**src/rtl/alu_seq_issue_pkg.sv**
```systemverilog
// alu_pkg: function codes, legality check and sequencer state encoding
package alu_pkg;
  localparam logic [2:0] FUNC_ADD = 3'b000;
  localparam logic [2:0] FUNC_AND = 3'b001;
  localparam logic [2:0] FUNC_OR  = 3'b010;
  typedef enum logic [1:0] {IDLE, EXEC, DONE} stateT;
  function automatic logic func_legal(input logic [2:0] f);
    return f == FUNC_ADD || f == FUNC_AND || f == FUNC_OR;
  endfunction
endpackage

```
**src/rtl/alu_seq_issue_if.sv**
```systemverilog
// alu_seq_issue_if: request, ALU-side and response signals of the byte sequencer
interface alu_seq_issue_if #(parameter int NBYTES = 2);
  localparam int W = 8 * NBYTES;
  logic         req_valid;
  logic         req_ready;
  logic [W-1:0] req_a;
  logic [W-1:0] req_b;
  logic [2:0]   req_func;
  logic [7:0]   alu_a;
  logic [7:0]   alu_b;
  logic         alu_cin;
  logic [2:0]   alu_func;
  logic [7:0]   alu_result;
  logic         alu_cout;
  logic         alu_zero;
  logic         alu_neg;
  logic         rsp_valid;
  logic         rsp_ready;
  logic [W-1:0] rsp_result;
  logic         rsp_carry;
  logic         rsp_zero;
  logic         rsp_neg;
  logic         rsp_err;
  modport slave (
    input  req_valid, req_a, req_b, req_func, alu_result, alu_cout, alu_zero, alu_neg, rsp_ready,
    output req_ready, alu_a, alu_b, alu_cin, alu_func, rsp_valid, rsp_result, rsp_carry, rsp_zero,
           rsp_neg, rsp_err
  );
  modport master (
    output req_valid, req_a, req_b, req_func, alu_result, alu_cout, alu_zero, alu_neg, rsp_ready,
    input  req_ready, alu_a, alu_b, alu_cin, alu_func, rsp_valid, rsp_result, rsp_carry, rsp_zero,
           rsp_neg, rsp_err
  );
endinterface

```
**src/rtl/alu_seq_issue.sv**
```systemverilog
// alu_seq_issue: issues multi-byte operations to an 8-bit ALU one byte per cycle, LSB first
module alu_seq_issue
  import alu_pkg::*;
#(
  parameter int NBYTES = 2
) (
  input  logic           clk,
  input  logic           rst,
  alu_seq_issue_if.slave bus
);
  localparam int IW = NBYTES > 1 ? $clog2(NBYTES) : 1;
  stateT                  state, nextState;
  logic [NBYTES-1:0][7:0] opA, opB, result, nextResult;
  logic [2:0]             func;
  logic [IW-1:0]          idx;
  logic                   carry, rspCarry, rspZero, rspNeg, rspErr;
  logic                   isAdd, isExec, lastByte, accept, unusedFlags;
  assign isAdd       = func == FUNC_ADD;
  assign isExec      = state == EXEC;
  assign lastByte    = idx == IW'(NBYTES - 1);
  assign accept      = bus.req_valid && bus.req_ready;
  assign unusedFlags = bus.alu_zero ^ bus.alu_neg;
  always_comb begin
    nextState       = state;
    nextResult      = result;
    nextResult[idx] = bus.alu_result;
    case (state)
      IDLE:    nextState = accept ? (func_legal(bus.req_func) ? EXEC : DONE) : IDLE;
      EXEC:    nextState = lastByte ? DONE : EXEC;
      DONE:    nextState = bus.rsp_ready ? IDLE : DONE;
      default: nextState = IDLE;
    endcase
  end
  assign bus.req_ready  = state == IDLE && !rst;
  assign bus.alu_a      = isExec ? opA[idx] : 8'h00;
  assign bus.alu_b      = isExec ? opB[idx] : 8'h00;
  assign bus.alu_func   = isExec ? func : FUNC_ADD;
  assign bus.alu_cin    = isExec && isAdd && carry;
  assign bus.rsp_valid  = state == DONE;
  assign bus.rsp_result = result;
  assign bus.rsp_carry  = rspCarry;
  assign bus.rsp_zero   = rspZero;
  assign bus.rsp_neg    = rspNeg;
  assign bus.rsp_err    = rspErr;
  // Flags are captured from the fully assembled word on the final byte so they stay stable in DONE
  always_ff @(posedge clk) begin
    if (rst) begin
      state    <= IDLE;
      opA      <= '0;
      opB      <= '0;
      result   <= '0;
      func     <= FUNC_ADD;
      idx      <= '0;
      carry    <= 1'b0;
      rspCarry <= 1'b0;
      rspZero  <= 1'b0;
      rspNeg   <= 1'b0;
      rspErr   <= 1'b0;
    end else begin
      state <= nextState;
      if (accept) begin
        opA      <= bus.req_a;
        opB      <= bus.req_b;
        func     <= bus.req_func;
        idx      <= '0;
        carry    <= 1'b0;
        result   <= '0;
        rspCarry <= 1'b0;
        rspZero  <= 1'b0;
        rspNeg   <= 1'b0;
        rspErr   <= !func_legal(bus.req_func);
      end
      if (isExec) begin
        result <= nextResult;
        carry  <= isAdd && bus.alu_cout;
        idx    <= idx + 1'b1;
        if (lastByte) begin
          rspCarry <= isAdd && bus.alu_cout;
          rspZero  <= nextResult == '0;
          rspNeg   <= nextResult[NBYTES-1][7];
        end
      end
    end
  end
endmodule

```
**src/flat_wrapper.sv**
```systemverilog
// flat-port wrapper written by rule: the top's interface ports become plain ports
module alu_seq_issue_flat import alu_pkg::*;
#(
  parameter int NBYTES = 2
)
  (clk, rst, bus_req_valid, bus_req_a, bus_req_b, bus_req_func, bus_alu_result, bus_alu_cout, bus_alu_zero, bus_alu_neg, bus_rsp_ready, bus_req_ready, bus_alu_a, bus_alu_b, bus_alu_cin, bus_alu_func, bus_rsp_valid, bus_rsp_result, bus_rsp_carry, bus_rsp_zero, bus_rsp_neg, bus_rsp_err);
  alu_seq_issue_if #(.NBYTES(NBYTES)) bus_i ();
  input  logic clk;
  input  logic rst;
  input wire logic [$bits(bus_i.req_valid)-1:0] bus_req_valid;
  input wire logic [$bits(bus_i.req_a)-1:0] bus_req_a;
  input wire logic [$bits(bus_i.req_b)-1:0] bus_req_b;
  input wire logic [$bits(bus_i.req_func)-1:0] bus_req_func;
  input wire logic [$bits(bus_i.alu_result)-1:0] bus_alu_result;
  input wire logic [$bits(bus_i.alu_cout)-1:0] bus_alu_cout;
  input wire logic [$bits(bus_i.alu_zero)-1:0] bus_alu_zero;
  input wire logic [$bits(bus_i.alu_neg)-1:0] bus_alu_neg;
  input wire logic [$bits(bus_i.rsp_ready)-1:0] bus_rsp_ready;
  output wire logic [$bits(bus_i.req_ready)-1:0] bus_req_ready;
  output wire logic [$bits(bus_i.alu_a)-1:0] bus_alu_a;
  output wire logic [$bits(bus_i.alu_b)-1:0] bus_alu_b;
  output wire logic [$bits(bus_i.alu_cin)-1:0] bus_alu_cin;
  output wire logic [$bits(bus_i.alu_func)-1:0] bus_alu_func;
  output wire logic [$bits(bus_i.rsp_valid)-1:0] bus_rsp_valid;
  output wire logic [$bits(bus_i.rsp_result)-1:0] bus_rsp_result;
  output wire logic [$bits(bus_i.rsp_carry)-1:0] bus_rsp_carry;
  output wire logic [$bits(bus_i.rsp_zero)-1:0] bus_rsp_zero;
  output wire logic [$bits(bus_i.rsp_neg)-1:0] bus_rsp_neg;
  output wire logic [$bits(bus_i.rsp_err)-1:0] bus_rsp_err;
  assign bus_i.req_valid = bus_req_valid;
  assign bus_i.req_a = bus_req_a;
  assign bus_i.req_b = bus_req_b;
  assign bus_i.req_func = bus_req_func;
  assign bus_i.alu_result = bus_alu_result;
  assign bus_i.alu_cout = bus_alu_cout;
  assign bus_i.alu_zero = bus_alu_zero;
  assign bus_i.alu_neg = bus_alu_neg;
  assign bus_i.rsp_ready = bus_rsp_ready;
  assign bus_req_ready = bus_i.req_ready;
  assign bus_alu_a = bus_i.alu_a;
  assign bus_alu_b = bus_i.alu_b;
  assign bus_alu_cin = bus_i.alu_cin;
  assign bus_alu_func = bus_i.alu_func;
  assign bus_rsp_valid = bus_i.rsp_valid;
  assign bus_rsp_result = bus_i.rsp_result;
  assign bus_rsp_carry = bus_i.rsp_carry;
  assign bus_rsp_zero = bus_i.rsp_zero;
  assign bus_rsp_neg = bus_i.rsp_neg;
  assign bus_rsp_err = bus_i.rsp_err;
  alu_seq_issue #(.NBYTES(NBYTES)) u_core (.clk(clk), .rst(rst), .bus(bus_i));
endmodule
```
**config.mk**
```make
export PLATFORM = ihp-sg13g2
export DESIGN_NAME = alu_seq_issue_flat
export DESIGN_NICKNAME = d
export VERILOG_FILES = /design/src/rtl/alu_seq_issue_pkg.sv /design/src/rtl/alu_seq_issue_if.sv /design/src/rtl/alu_seq_issue.sv /design/src/flat_wrapper.sv
export SDC_FILE = /design/constraint.sdc
export NUM_CORES = 1
export LEC_CHECK = 0
export CAP_MARGIN = 20
export CORE_MARGIN = 20
export CORE_UTILIZATION = 57
export DETAILED_ROUTE_END_ITERATION = 8
export DONT_BUFFER_PORTS = 1
export PLACE_DENSITY = 0.83
export SETUP_SLACK_MARGIN = 0.3
export SLEW_MARGIN = 20
export SYNTH_ARGS = -nofsm -noshare
export SYNTH_HDL_FRONTEND = slang
export SYNTH_SLANG_ARGS = --single-unit
export TNS_END_PERCENT = 20
```
**constraint.sdc**
```tcl
create_clock -name clk -period 1.2 [get_ports clk]
set_clock_uncertainty 0.1 [all_clocks]
set_input_delay 0.18 -clock clk [delete_from_list [all_inputs] [get_ports clk]]
set_output_delay 0.18 -clock clk [all_outputs]
set_load 0.01 [all_outputs]
```
==> results.rst, run 1 <==
.. list-table::
   :header-rows: 1

   * - Metric
     - Value
   * - Run status
     - finished with violations
   * - Failing checks
     - negative hold slack, max-fanout violations, negative setup slack
   * - Placed wire-length estimate after detailed placement
     - 8.32 mm
   * - Power density of the placed cells
     - 665 nW/um^2
   * - Top-Level Pins
     - 92
   * - IR drop worst, VDD
     - 6190 uV
   * - Number of tap instances
     - 0
   * - Total congestion overflow
     - 0
   * - Post-synthesis instance total
     - 317
   * - Signal arrival time at the worst endpoint
     - 0.96 ns
   * - Cell type of the slowest stage on the worst timing path
     - dfrbpq_2
   * - Dpl cells
     - 382
   * - Number of cells on the worst hold path
     - 1
   * - Source-to-sink clock delay at the later pin of the worst-skew pair
     - 0.33 ns
   * - Number of max-fanout violations in the final report
     - 1
   * - CTS root buffer
     - buf_4
   * - Post-route cell area
     - 7340 sq um
   * - Most frequent cells in the layout
     - nand2_1 (72), tiehi (59), dfrbpq_1 (56), a21oi_1 (38), buf_8 (34)
   * - First-pass DRT Iterations
     - 4
   * - Largest net degree at the start of global routing
     - 49
   * - Share of post-route cells with drive strength above 1
     - 0.254
   * - Normalized max-slew margin
     - 0.890
   * - Number of max-capacitance violations reported
     - 0
   * - Fin cells
     - 464
   * - Routed length per instance
     - 26.5 microns
   * - Cell area after placement
     - 5670 sq um
   * - Die footprint
     - 18000 sq um
   * - Least setup slack across all paths after layout
     - -0.0367 ns
   * - Number of setup violations in the final report
     - 25
   * - Vias
     - 2623
   * - Path depth of the worst reg2reg path
     - 7
   * - Die Span Y
     - 134 microns
   * - FMAX
     - 0.809 GHz
   * - Setup slack at placement
     - -0.0288 ns
   * - Number of buffers created by CTS
     - 17
   * - Hold Crit Class
     - primary input to flip-flop
   * - # diodes
     - 0
   * - Post-Route Hold Slack
     - -0.190 ns
   * - Vias in the first global route
     - 2443
   * - Effective utilization at floorplan
     - 0.594
   * - Overall power after layout
     - 4.88 mW
   * - Cell breakdown of the critical path
     - nor2b_2, buf_2, buf_8, and3_2
   * - Number of antenna violations at the first check in global routing
     - 0
   * - IO Port Bufs
     - 0
   * - Post-detailed-routing wire length
     - 12.3 mm
   * - Critical Path Fanout Max
     - 6
   * - Wire length of the first global-routing pass
     - 17.1 mm
   * - Most common cell after layout, fill and taps aside
     - nand2_1
   * - Total core area
     - 8530 sq um
   * - Die extent in x
     - 134 microns
   * - Yosys warns
     - 1
   * - Start-to-end type of the worst setup path
     - flip-flop to output port
   * - Number of antenna-violating nets in the routed design
     - 0
   * - Clock sink count
     - 59
   * - Number of DRC violations after detailed-routing iteration 0
     - 260
   * - Layout Nets
     - 501
   * - Mapped Avg Cell Area
     - 16.0 sq um
   * - Overall routing resource usage
     - 0.0883
   * - Buffers from clock root to sink, at most
     - 2
   * - Flop-to-flop setup slack
     - -0.02 ns
   * - Sequential area share after synthesis
     - 0.570
   * - Mapped Area
     - 5070 sq um
   * - Ratio of routed vias to standard cells
     - 5.65
   * - Worst setup path startpoint
     - u_core.state[0]
   * - RSZ-0062 raised after global routing
     - yes
   * - Deepest level of the CTS H-tree
     - 4
   * - Reg-to-Reg Start
     - u_core.state[0]
   * - Startpoint type of the worst setup path
     - flip-flop
   * - Min cycle time layout
     - 1.24 ns
   * - Post-synth cell types
     - 24
   * - Actual slew at the worst max-slew pin
     - 0.277 ns
   * - Clock-pin slew reported for the worst setup and hold paths after clock tree synthesis
     - 0.03 ns
   * - Final routed DRC violation total
     - 0
   * - Critical Path Sink Type
     - output port
   * - Final period util
     - 1.03
   * - Source of the worst hold timing path
     - rst
   * - Synth Register Bits
     - 59
   * - Max-slew violation count
     - 0
   * - Longest individual stage delay on the worst path
     - 0.20 ns
   * - Count of standard-cell rows
     - 24
   * - Area Overhead vs Synth
     - 44.7%
   * - Last weighted congestion value of the routability-driven placer
     - 0.518
   * - Standby leakage power
     - 142 nW
   * - Final hold vios
     - 49
   * - Crit path required time
     - 0.92 ns
   * - CTS tree
     - built
-- sequential cells by signal, summed over array words and instances (netlist names) --
register	cells
u_core.bus.rsp_carry	1
u_core.bus.rsp_err	1
u_core.bus.rsp_neg	1
u_core.bus.rsp_result	16
u_core.bus.rsp_zero	1
u_core.carry	1
u_core.func	3
u_core.idx	1
u_core.opA	16
u_core.opB	16
u_core.state	2
-- path summary, 6_finish.rpt --
path / end
setup / recovery: bus_alu_cin
hold / removal: u_core.idx
setup reg to reg: u_core.opB[10]
hold reg to reg: u_core.opB[6]
-- logic make-up after synthesis --
logic type             count (synthesis)  synth area share
DFF                                   59             0.570
buffers and inverters                 41            0.0641
and+or+nand+nor                      136             0.212
AOI/OAI and AO/OA                     80             0.152
other                                  1           0.00143
-- where the power goes --
part | internal [mW] | switching (mW)
clock network | 1.11 | 0.591
logic | 0.206 | 0.188
registers | 2.75 | 0.0316
-- synth_stat cells --
| cell | instances | area [sq um] |
|---|---|---|
| nand4_1 | 1 | 10.9 |
| a21oi_1 | 58 | 526 |
| buf_8 | 3 | 70.8 |
| nor3_2 | 2 | 32.7 |
| a21o_1 | 1 | 12.7 |
| and3_1 | 1 | 12.7 |
| tiehi | 1 | 7.26 |
| nand3b_1 | 1 | 12.7 |
| nand2b_1 | 2 | 18.1 |
| a221oi_1 | 2 | 29.0 |
| and2_1 | 4 | 36.3 |
| buf_2 | 6 | 54.4 |
| nand2_2 | 1 | 10.9 |
| nand2_1 | 104 | 755 |
| nor2_1 | 1 | 7.26 |
| nand3_1 | 7 | 63.5 |
| a22oi_1 | 18 | 195 |
| dfrbpq_1 | 59 | 2890 |
| inv_1 | 18 | 98.0 |
| nor4_1 | 4 | 43.5 |
| buf_1 | 14 | 102 |
| nor2b_1 | 5 | 45.4 |
| nor3_1 | 3 | 27.2 |
| o21ai_1 | 1 | 9.07 |
-- per-stage QoR --
stage	util	setup TNS (ns)
6_report	0.859	-0.231
5_1_grt	0.859	-2.37
4_1_cts	0.791	-0.0897
3_5_place_dp	0.664	-0.108
3_3_place_gp	0.664	0
2_1_floorplan	-	0
-- area by class of cell --
| class | instances | area (sq um) |
|---|---|---|
| clock inverters | 5 | 27.2 |
| clock buffers | 27 | 464 |
| flip-flops and latches | 59 | 2900 |
| inverters | 18 | 99.8 |
| fillers | 283 | 1200 |
| repair buffers | 80 | 1330 |
| tie cells | 59 | 428 |
| multi-input cells | 216 | 2090 |
-- critical path, delay by kind of cell, from the launching register on --
family	cells	cell delay, ns
DFF	1	0.20
buffers and inverters	2	0.17
and+or+nand+nor	2	0.26
-- per-layer routing --
metal,GRT usage,wire [microns],vias to the layer above
Metal1,-,-,1328
Metal2,0.246,7010,1203
Metal3,0.122,4660,92
Metal4,0.00212,601,0
Metal5,0,0,-
-- timing repair --
| action | 4_1_cts | 5_1_grt |
|---|---|---|
| cloned | 0 | 0 |
| setup buffers | 13 | 8 |
| setup endpoints to repair | 81 | 81 |
| gates resized for setup | 64 | 30 |
| hold buffers | 8 | 21 |
| endpoints found under the hold margin | 59 | 42 |
| pin swaps | 20 | 18 |
No activity file was read; power rests on OpenSTA's default activity.
==> run 2: changes to the inputs <==
--- a/config.mk
+++ b/config.mk
@@ -16,4 +16,4 @@
 export SYNTH_ARGS = -nofsm -noshare
 export SYNTH_HDL_FRONTEND = slang
 export SYNTH_SLANG_ARGS = --single-unit
-export TNS_END_PERCENT = 20
+export TNS_END_PERCENT = 50
==> run 2 against run 1 <==
Net effect:
- the flow still finishes with violations (negative hold slack, max-fanout violations, negative setup slack)
- register-to-register slack improved by 0.05 ns
- hold slack got worse by 0.0036 ns
- cell count fell by 4.7%
- flip-flop and latch count did not move
==> results.rst, run 2 (same netlist as run 1, synthesis figures left out) <==
.. list-table::
   :header-rows: 1

   * - Metric
     - Value
   * - Run status
     - finished with violations (unchanged)
   * - Failing checks
     - negative hold slack, max-fanout violations, negative setup slack (unchanged)
   * - Number of fill cells in the layout
     - 326 (was 283)
   * - Layout Nets
     - 479 (was 501)
   * - Ratio of routed vias to standard cells
     - 5.57 (was 5.65)
   * - Vias
     - 2462 (was 2623)
   * - Number of buffers created by CTS
     - 17 (unchanged)
   * - Clock sink count
     - 59 (unchanged)
   * - Area taken by flip-flops and latches
     - 2900 sq um (about the same)
   * - Share of post-route cells with drive strength above 1
     - 0.294 (was 0.254)
   * - Effective utilization at floorplan
     - 0.594 (unchanged)
   * - FMAX
     - 0.820 GHz (was 0.809 GHz)
   * - CTS root buffer
     - buf_4 (unchanged)
   * - Number of max-capacitance violations reported
     - 0 (unchanged)
   * - Number of max-fanout violations in the final report
     - 1 (unchanged)
   * - Standby leakage power
     - 149 nW (was 142 nW)
   * - Last weighted congestion value of the routability-driven placer
     - 0.531 (was 0.518)
   * - Die footprint
     - 18000 sq um (unchanged)
   * - Critical Path Fanout Max
     - 8 (was 6)
   * - Final hold vios
     - 42 (was 49)
   * - Fin cells
     - 442 (was 464)
   * - Normalized max-slew margin
     - 0.925 (was 0.890)
   * - First-pass DRT Iterations
     - 4 (unchanged)
   * - Total core area
     - 8530 sq um (unchanged)
   * - Post-detailed-routing wire length
     - 11.5 mm (was 12.3 mm)
   * - Routed length per instance
     - 26.1 microns (was 26.5 microns)
   * - Hold Crit Class
     - primary input to flip-flop (unchanged)
   * - Count of standard-cell rows
     - 24 (unchanged)
   * - Area Overhead vs Synth
     - 39.0% (was 44.7%)
   * - Source-to-sink clock delay at the later pin of the worst-skew pair
     - 0.33 ns (about the same)
   * - Final Util
     - 0.826 (was 0.859)
   * - Most frequent cells in the layout
     - nand2_1 (77), tiehi (59), dfrbpq_1 (54) (was nand2_1 (72), tiehi (59), dfrbpq_1 (56), a21oi_1 (38), buf_8 (34))
   * - Multi-input combinational cell area
     - 2160 sq um (was 2090 sq um)
   * - Max-slew violation count
     - 0 (unchanged)
   * - Overall routing resource usage
     - 0.0902 (was 0.0883)
   * - IR drop worst, VDD
     - 9550 uV (was 6190 uV)
   * - Post-Route Hold Slack
     - -0.194 ns (was -0.190 ns)
   * - CTS tree
     - built (unchanged)
   * - Actual slew at the worst max-slew pin
     - 0.189 ns (was 0.277 ns)
   * - Start-to-end type of the worst setup path
     - flip-flop to output port (unchanged)
   * - Hold_buf cts
     - 8 (unchanged)
   * - Buffers from clock root to sink, at most
     - 2 (unchanged)
   * - Placed wire-length estimate after detailed placement
     - 7.97 mm (was 8.32 mm)
   * - IO Port Bufs
     - 0 (unchanged)
   * - Most common cell after layout, fill and taps aside
     - nand2_1 (unchanged)
   * - Number of antenna-violating nets in the routed design
     - 0 (unchanged)
   * - Wire length of the first global-routing pass
     - 17.4 mm (was 17.1 mm)
   * - Startpoint type of the worst setup path
     - flip-flop (unchanged)
   * - # diodes
     - 0 (unchanged)
   * - Top-Level Pins
     - 92 (unchanged)
   * - RSZ-0062 raised after global routing
     - yes (unchanged)
   * - Vias in the first global route
     - 2509 (was 2443)
   * - Die Span Y
     - 134 microns (unchanged)
   * - Critical Path Sink Type
     - output port (unchanged)
   * - Number of antenna violations at the first check in global routing
     - 0 (unchanged)
   * - Largest net degree at the start of global routing
     - 49 (unchanged)
   * - Final routed DRC violation total
     - 0 (unchanged)
   * - Dpl cells
     - 384 (was 382)
   * - Total congestion overflow
     - 0 (unchanged)
   * - Signal arrival time at the worst endpoint
     - 0.94 ns (was 0.96 ns)
   * - Least setup slack across all paths after layout
     - -0.0199 ns (was -0.0367 ns)
   * - Number of DRC violations after detailed-routing iteration 0
     - 142 (was 260)
   * - Number of setup violations in the final report
     - 18 (was 25)
   * - Die extent in x
     - 134 microns (unchanged)
   * - Power density of the placed cells
     - 687 nW/um^2 (was 665 nW/um^2)
   * - Crit path required time
     - 0.92 ns (about the same)
   * - Min cycle time layout
     - 1.22 ns (was 1.24 ns)
   * - Deepest level of the CTS H-tree
     - 4 (unchanged)
   * - Clock-pin slew reported for the worst setup and hold paths after clock tree synthesis
     - 0.03 ns (about the same)
   * - Final period util
     - 1.02 (was 1.03)
   * - Number of tap instances
     - 0 (unchanged)
-- run 2: path summary, 6_finish.rpt --
| check | from | slack, ns | end | cells after the start |
|---|---|---|---|---|
| worst max-delay path | u_core.state[1] | -0.02 | bus_alu_a[7] | 4 |
| worst min-delay path | rst | -0.19 | u_core.opA[4] | 1 |
| worst max register to register | u_core.state[1] | 0.03 | u_core.bus.rsp_result[12] | 7 |
| worst min register to register | u_core.opB[11] | 0.19 | u_core.opB[11] | 2 |
-- run 2: worst max-delay path, stage by stage, from the launching register on --
cell and delay [ns]:
dfrbpq_2 0.20, nand2b_2 0.13, buf_8 0.10, buf_16 0.08, a21oi_2 0.10
-- run 2: final cells by class --
class	count	area share
inverters	18	0.0147
clock buffers	27	0.0659
repair buffers	58	0.136
clock inverters	5	0.00386
flip-flops and latches	59	0.411
tie cells	59	0.0607
multi-input cells	216	0.307
-- run 2: repair_timing --
action | in CTS | in global routing
pin swaps | 28 | 3
setup buffers | 13 | 5
hold endpoints to repair | 59 | 44
resized for setup | 80 | 29
endpoints found under the setup margin | 81 | 81
-- run 2: routing by layer --
metal / global-route usage / up-vias / routed length [microns]
Metal5: 0 / - / 24
Metal4: 0.00372 / 5 / 633
Metal3: 0.123 / 85 / 4570
Metal2: 0.251 / 1086 / 6290
Metal1: - / 1286 / -
-- run 2: metrics by stage --
stage	TNS, ns	cell area [sq um]	setup slack [ns]	power (mW)
2_1_floorplan	0	5630	0.199	2.98
3_3_place_gp	0	5630	0.0476	3.00
3_5_place_dp	0	5630	0.00700	3.01
4_1_cts	0	6820	0.00105	4.81
5_1_grt	-1.33	7050	-0.0725	4.99
6_report	-0.132	7050	-0.0199	4.84
-- run 2: report_power, final --
group / internal, mW / switching, mW
sequential: 2.75 / 0.0309
clock: 1.11 / 0.603
combinational: 0.169 / 0.176
==> run 3: changes to the inputs <==
--- a/config.mk
+++ b/config.mk
@@ -11,7 +11,6 @@
 export DETAILED_ROUTE_END_ITERATION = 8
 export DONT_BUFFER_PORTS = 1
 export PLACE_DENSITY = 0.83
-export SETUP_SLACK_MARGIN = 0.3
 export SLEW_MARGIN = 20
 export SYNTH_ARGS = -nofsm -noshare
 export SYNTH_HDL_FRONTEND = slang
==> run 3 against run 2 <==
Net effect:
- the run ends with max-fanout violations, negative setup slack unresolved
- combinational power grew 18%
- routed wire length up 16%
- global-route usage down 0.25 points
- largest cell class unchanged
- largest power group unchanged
==> results.rst, run 3 (same netlist as run 1, synthesis figures left out) <==
.. list-table::
   :header-rows: 1

   * - Metric
     - Value
   * - Longest individual stage delay on the worst path
     - 0.20 ns (about the same)
   * - Post-detailed-routing wire length
     - 13.4 mm (was 11.5 mm)
   * - Path depth of the worst reg2reg path
     - 8 (was 7)
   * - Cell mode on critical path
     - buf_2
   * - Failing checks
     - max-fanout violations, negative setup slack (was negative hold slack, max-fanout violations, negative setup slack)
   * - CTS root buffer
     - buf_4 (unchanged)
   * - Number of setup violations in the final report
     - 28 (was 18)
   * - Min cycle time layout
     - 1.25 ns (was 1.22 ns)
   * - Number of tap instances
     - 0 (unchanged)
   * - Vias in the first global route
     - 2386 (was 2509)
   * - Top-Level Pins
     - 92 (unchanged)
   * - Cell area after placement
     - 5570 sq um (was 5630 sq um)
   * - Start-to-end type of the worst setup path
     - flip-flop to flip-flop (was flip-flop to output port)
   * - Die Span Y
     - 134 microns (unchanged)
   * - FMAX
     - 0.799 GHz (was 0.820 GHz)
   * - Effective utilization at floorplan
     - 0.594 (unchanged)
   * - Source-to-sink clock delay at the later pin of the worst-skew pair
     - 0.33 ns (about the same)
   * - Critical Path Sink Type
     - flip-flop (was output port)
   * - RSZ-0062 raised after global routing
     - yes (unchanged)
   * - DR WL Metal3
     - 4.85 mm (was 4.57 mm)
   * - Sum of Metal4 wire segment lengths after detailed routing
     - 747 microns (was 633 microns)
   * - Final hold vios
     - 0 (was 42)
   * - Routed length on Metal2
     - 7.77 mm (was 6.29 mm)
   * - Standby leakage power
     - 147 nW (was 149 nW)
   * - Critical Path Fanout Max
     - 8 (unchanged)
   * - Clock power share
     - 0.334 (was 0.353)
   * - Buffers from clock root to sink, at most
     - 2 (unchanged)
   * - Wire length of the first global-routing pass
     - 16.8 mm (was 17.4 mm)
   * - Total congestion overflow
     - 0 (unchanged)
   * - Vias
     - 2737 (was 2462)
   * - Sequential Power Share
     - 0.581 (was 0.575)
   * - Least setup slack across all paths after layout
     - -0.0517 ns (was -0.0199 ns)
   * - Number of antenna violations at the first check in global routing
     - 0 (unchanged)
   * - Number of cells on the worst hold path
     - 4 (was 1)
   * - CTS tree
     - built (unchanged)
   * - Clock-pin slew reported for the worst setup and hold paths after clock tree synthesis
     - 0.03 ns (about the same)
   * - Overall routing resource usage
     - 0.0878 (was 0.0902)
   * - Signal arrival time at the worst endpoint
     - 1.36 ns (was 0.94 ns)
   * - Fraction of power spent switching nets
     - 0.171 (was 0.167)
   * - Combinational share of power
     - 0.085 (was 0.071)
   * - Number of DRC violations after detailed-routing iteration 0
     - 349 (was 142)
   * - Clock sink count
     - 59 (unchanged)
   * - Cell breakdown of the critical path
     - buf_8, nor3_2, buf_2, buf_1, a221oi_1, buf_2, a22oi_1, inv_1 (was nand2b_2, buf_8, buf_16, a21oi_2)
   * - Layout Nets
     - 515 (was 479)
   * - Deepest level of the CTS H-tree
     - 4 (unchanged)
   * - IO Port Bufs
     - 0 (unchanged)
   * - Cell type of the slowest stage on the worst timing path
     - dfrbpq_2 (unchanged)
   * - Startpoint type of the worst setup path
     - flip-flop (unchanged)
   * - Most frequent cells in the layout
     - nand2_1 (104), tiehi (59), dfrbpq_1 (56), dlygate4sd3_1 (50), a21oi_1 (41) (was nand2_1 (77), tiehi (59), dfrbpq_1 (54))
   * - # diodes
     - 0 (unchanged)
   * - Share of post-route cells with drive strength above 1
     - 0.158 (was 0.294)
   * - Number of buffers created by CTS
     - 17 (unchanged)
   * - Placed wire-length estimate after detailed placement
     - 8.32 mm (was 7.97 mm)
   * - Number of max-capacitance violations reported
     - 0 (unchanged)
   * - Post-Route Hold Slack
     - 0.0355 ns (was -0.194 ns)
   * - Normalized max-slew margin
     - 0.677 (was 0.925)
   * - First-pass DRT Iterations
     - 4 (unchanged)
   * - Final routed DRC violation total
     - 0 (unchanged)
   * - Run status
     - finished with violations (unchanged)
   * - Die footprint
     - 18000 sq um (unchanged)
   * - Number of max-fanout violations in the final report
     - 2 (was 1)
   * - Routed length per instance
     - 28.5 microns (was 26.1 microns)
   * - Largest net degree at the start of global routing
     - 49 (unchanged)
   * - Internal power contribution
     - 3.97 mW (was 4.03 mW)
   * - Number of antenna-violating nets in the routed design
     - 0 (unchanged)
   * - Die extent in x
     - 134 microns (unchanged)
   * - Final period util
     - 1.04 (was 1.02)
   * - Hold Crit Class
     - primary input to flip-flop (unchanged)
   * - Ratio of routed vias to standard cells
     - 5.85 (was 5.57)
   * - Crit path required time
     - 1.31 ns (was 0.92 ns)
   * - Area Overhead vs Synth
     - 42.7% (was 39.0%)
   * - Switch Pwr
     - 819 uW (was 810 uW)
   * - Actual slew at the worst max-slew pin
     - 0.811 ns (was 0.189 ns)
   * - Power density of the placed cells
     - 662 nW/um^2 (was 687 nW/um^2)
   * - Overall power after layout
     - 4.79 mW (was 4.84 mW)
   * - Max-slew violation count
     - 0 (unchanged)
   * - Total core area
     - 8530 sq um (unchanged)
   * - Most common cell after layout, fill and taps aside
     - nand2_1 (unchanged)
   * - Last weighted congestion value of the routability-driven placer
     - 0.538 (was 0.531)
   * - Count of standard-cell rows
     - 24 (unchanged)
   * - Post-route cell area
     - 7240 sq um (was 7050 sq um)
   * - Setup slack at placement
     - 0.0509 ns (was 0.00700 ns)
   * - IR drop worst, VDD
     - 8280 uV (was 9550 uV)
==> run 3: routing by layer <==
| layer | vias to the layer above | GRT usage | part of all wire |
|---|---|---|---|
| Metal1 | 1347 | - | - |
| Metal2 | 1257 | 0.251 | 0.58 |
| Metal3 | 133 | 0.118 | 0.36 |
| Metal4 | 0 | 0.000266 | 0.056 |
| Metal5 | - | 0 | 0 |
==> run 3: critical path: cells and delay by family, from the launching register on <==
kind                   cells  cell delay (ns)
AND/OR/NAND/NOR            1             0.15
flip-flops                 1             0.20
buffers and inverters      5             0.49
AO/OA/AOI/OAI              2             0.19
==> run 3: worst paths after layout <==
check	from	endpoint	slack (ns)
hold reg to reg	u_core.opB[12]	u_core.opB[12]	0.20
setup reg to reg	u_core.state[0]	u_core.bus.rsp_result[6]	-0.05
setup / recovery	u_core.state[0]	u_core.bus.rsp_result[6]	-0.05
hold / removal	bus_req_valid	u_core.func[0]	0.04
==> run 3: timing repair <==
item | CTS | global route
resized for setup | 49 | 12
setup buffers | 10 | 3
pin swaps | 4 | 9
endpoints found under the setup margin | 21 | 49
hold endpoints to repair | 59 | 42
hold buffers | 11 | 39
==> run 3: final cells by class <==
class | instances | area, sq um
Multi-Input combinational cell | 216 | 1960
Clock inverter | 5 | 27.2
Timing Repair Buffer | 94 | 1430
Fill cell | 282 | 1300
Inverter | 18 | 103
Tie cell | 59 | 428
Sequential cell | 59 | 2900
Clock buffer | 17 | 392
==> run 3: power by group through the flow <==
stage | logic (mW) | clock network, mW | registers, mW
final | 0.407 | 1.60 | 2.78
after global routing | 0.437 | 1.70 | 2.79
after CTS | 0.271 | 1.60 | 2.78
after detailed placement | 0.204 | 0 | 2.81
after global placement | 0.200 | 0 | 2.80
after floorplan | 0.163 | 0 | 2.80
==> run 3: metrics by stage <==
| stage | utilization | instances | setup TNS [ns] |
|---|---|---|---|
| after floorplan | - | 375 | 0 |
| after global placement | 0.652 | 383 | 0 |
| after detailed placement | 0.652 | 383 | 0 |
| after CTS | 0.761 | 426 | -0.0431 |
| after global routing | 0.848 | 468 | -3.81 |
| final | 0.848 | 468 | -0.475 |
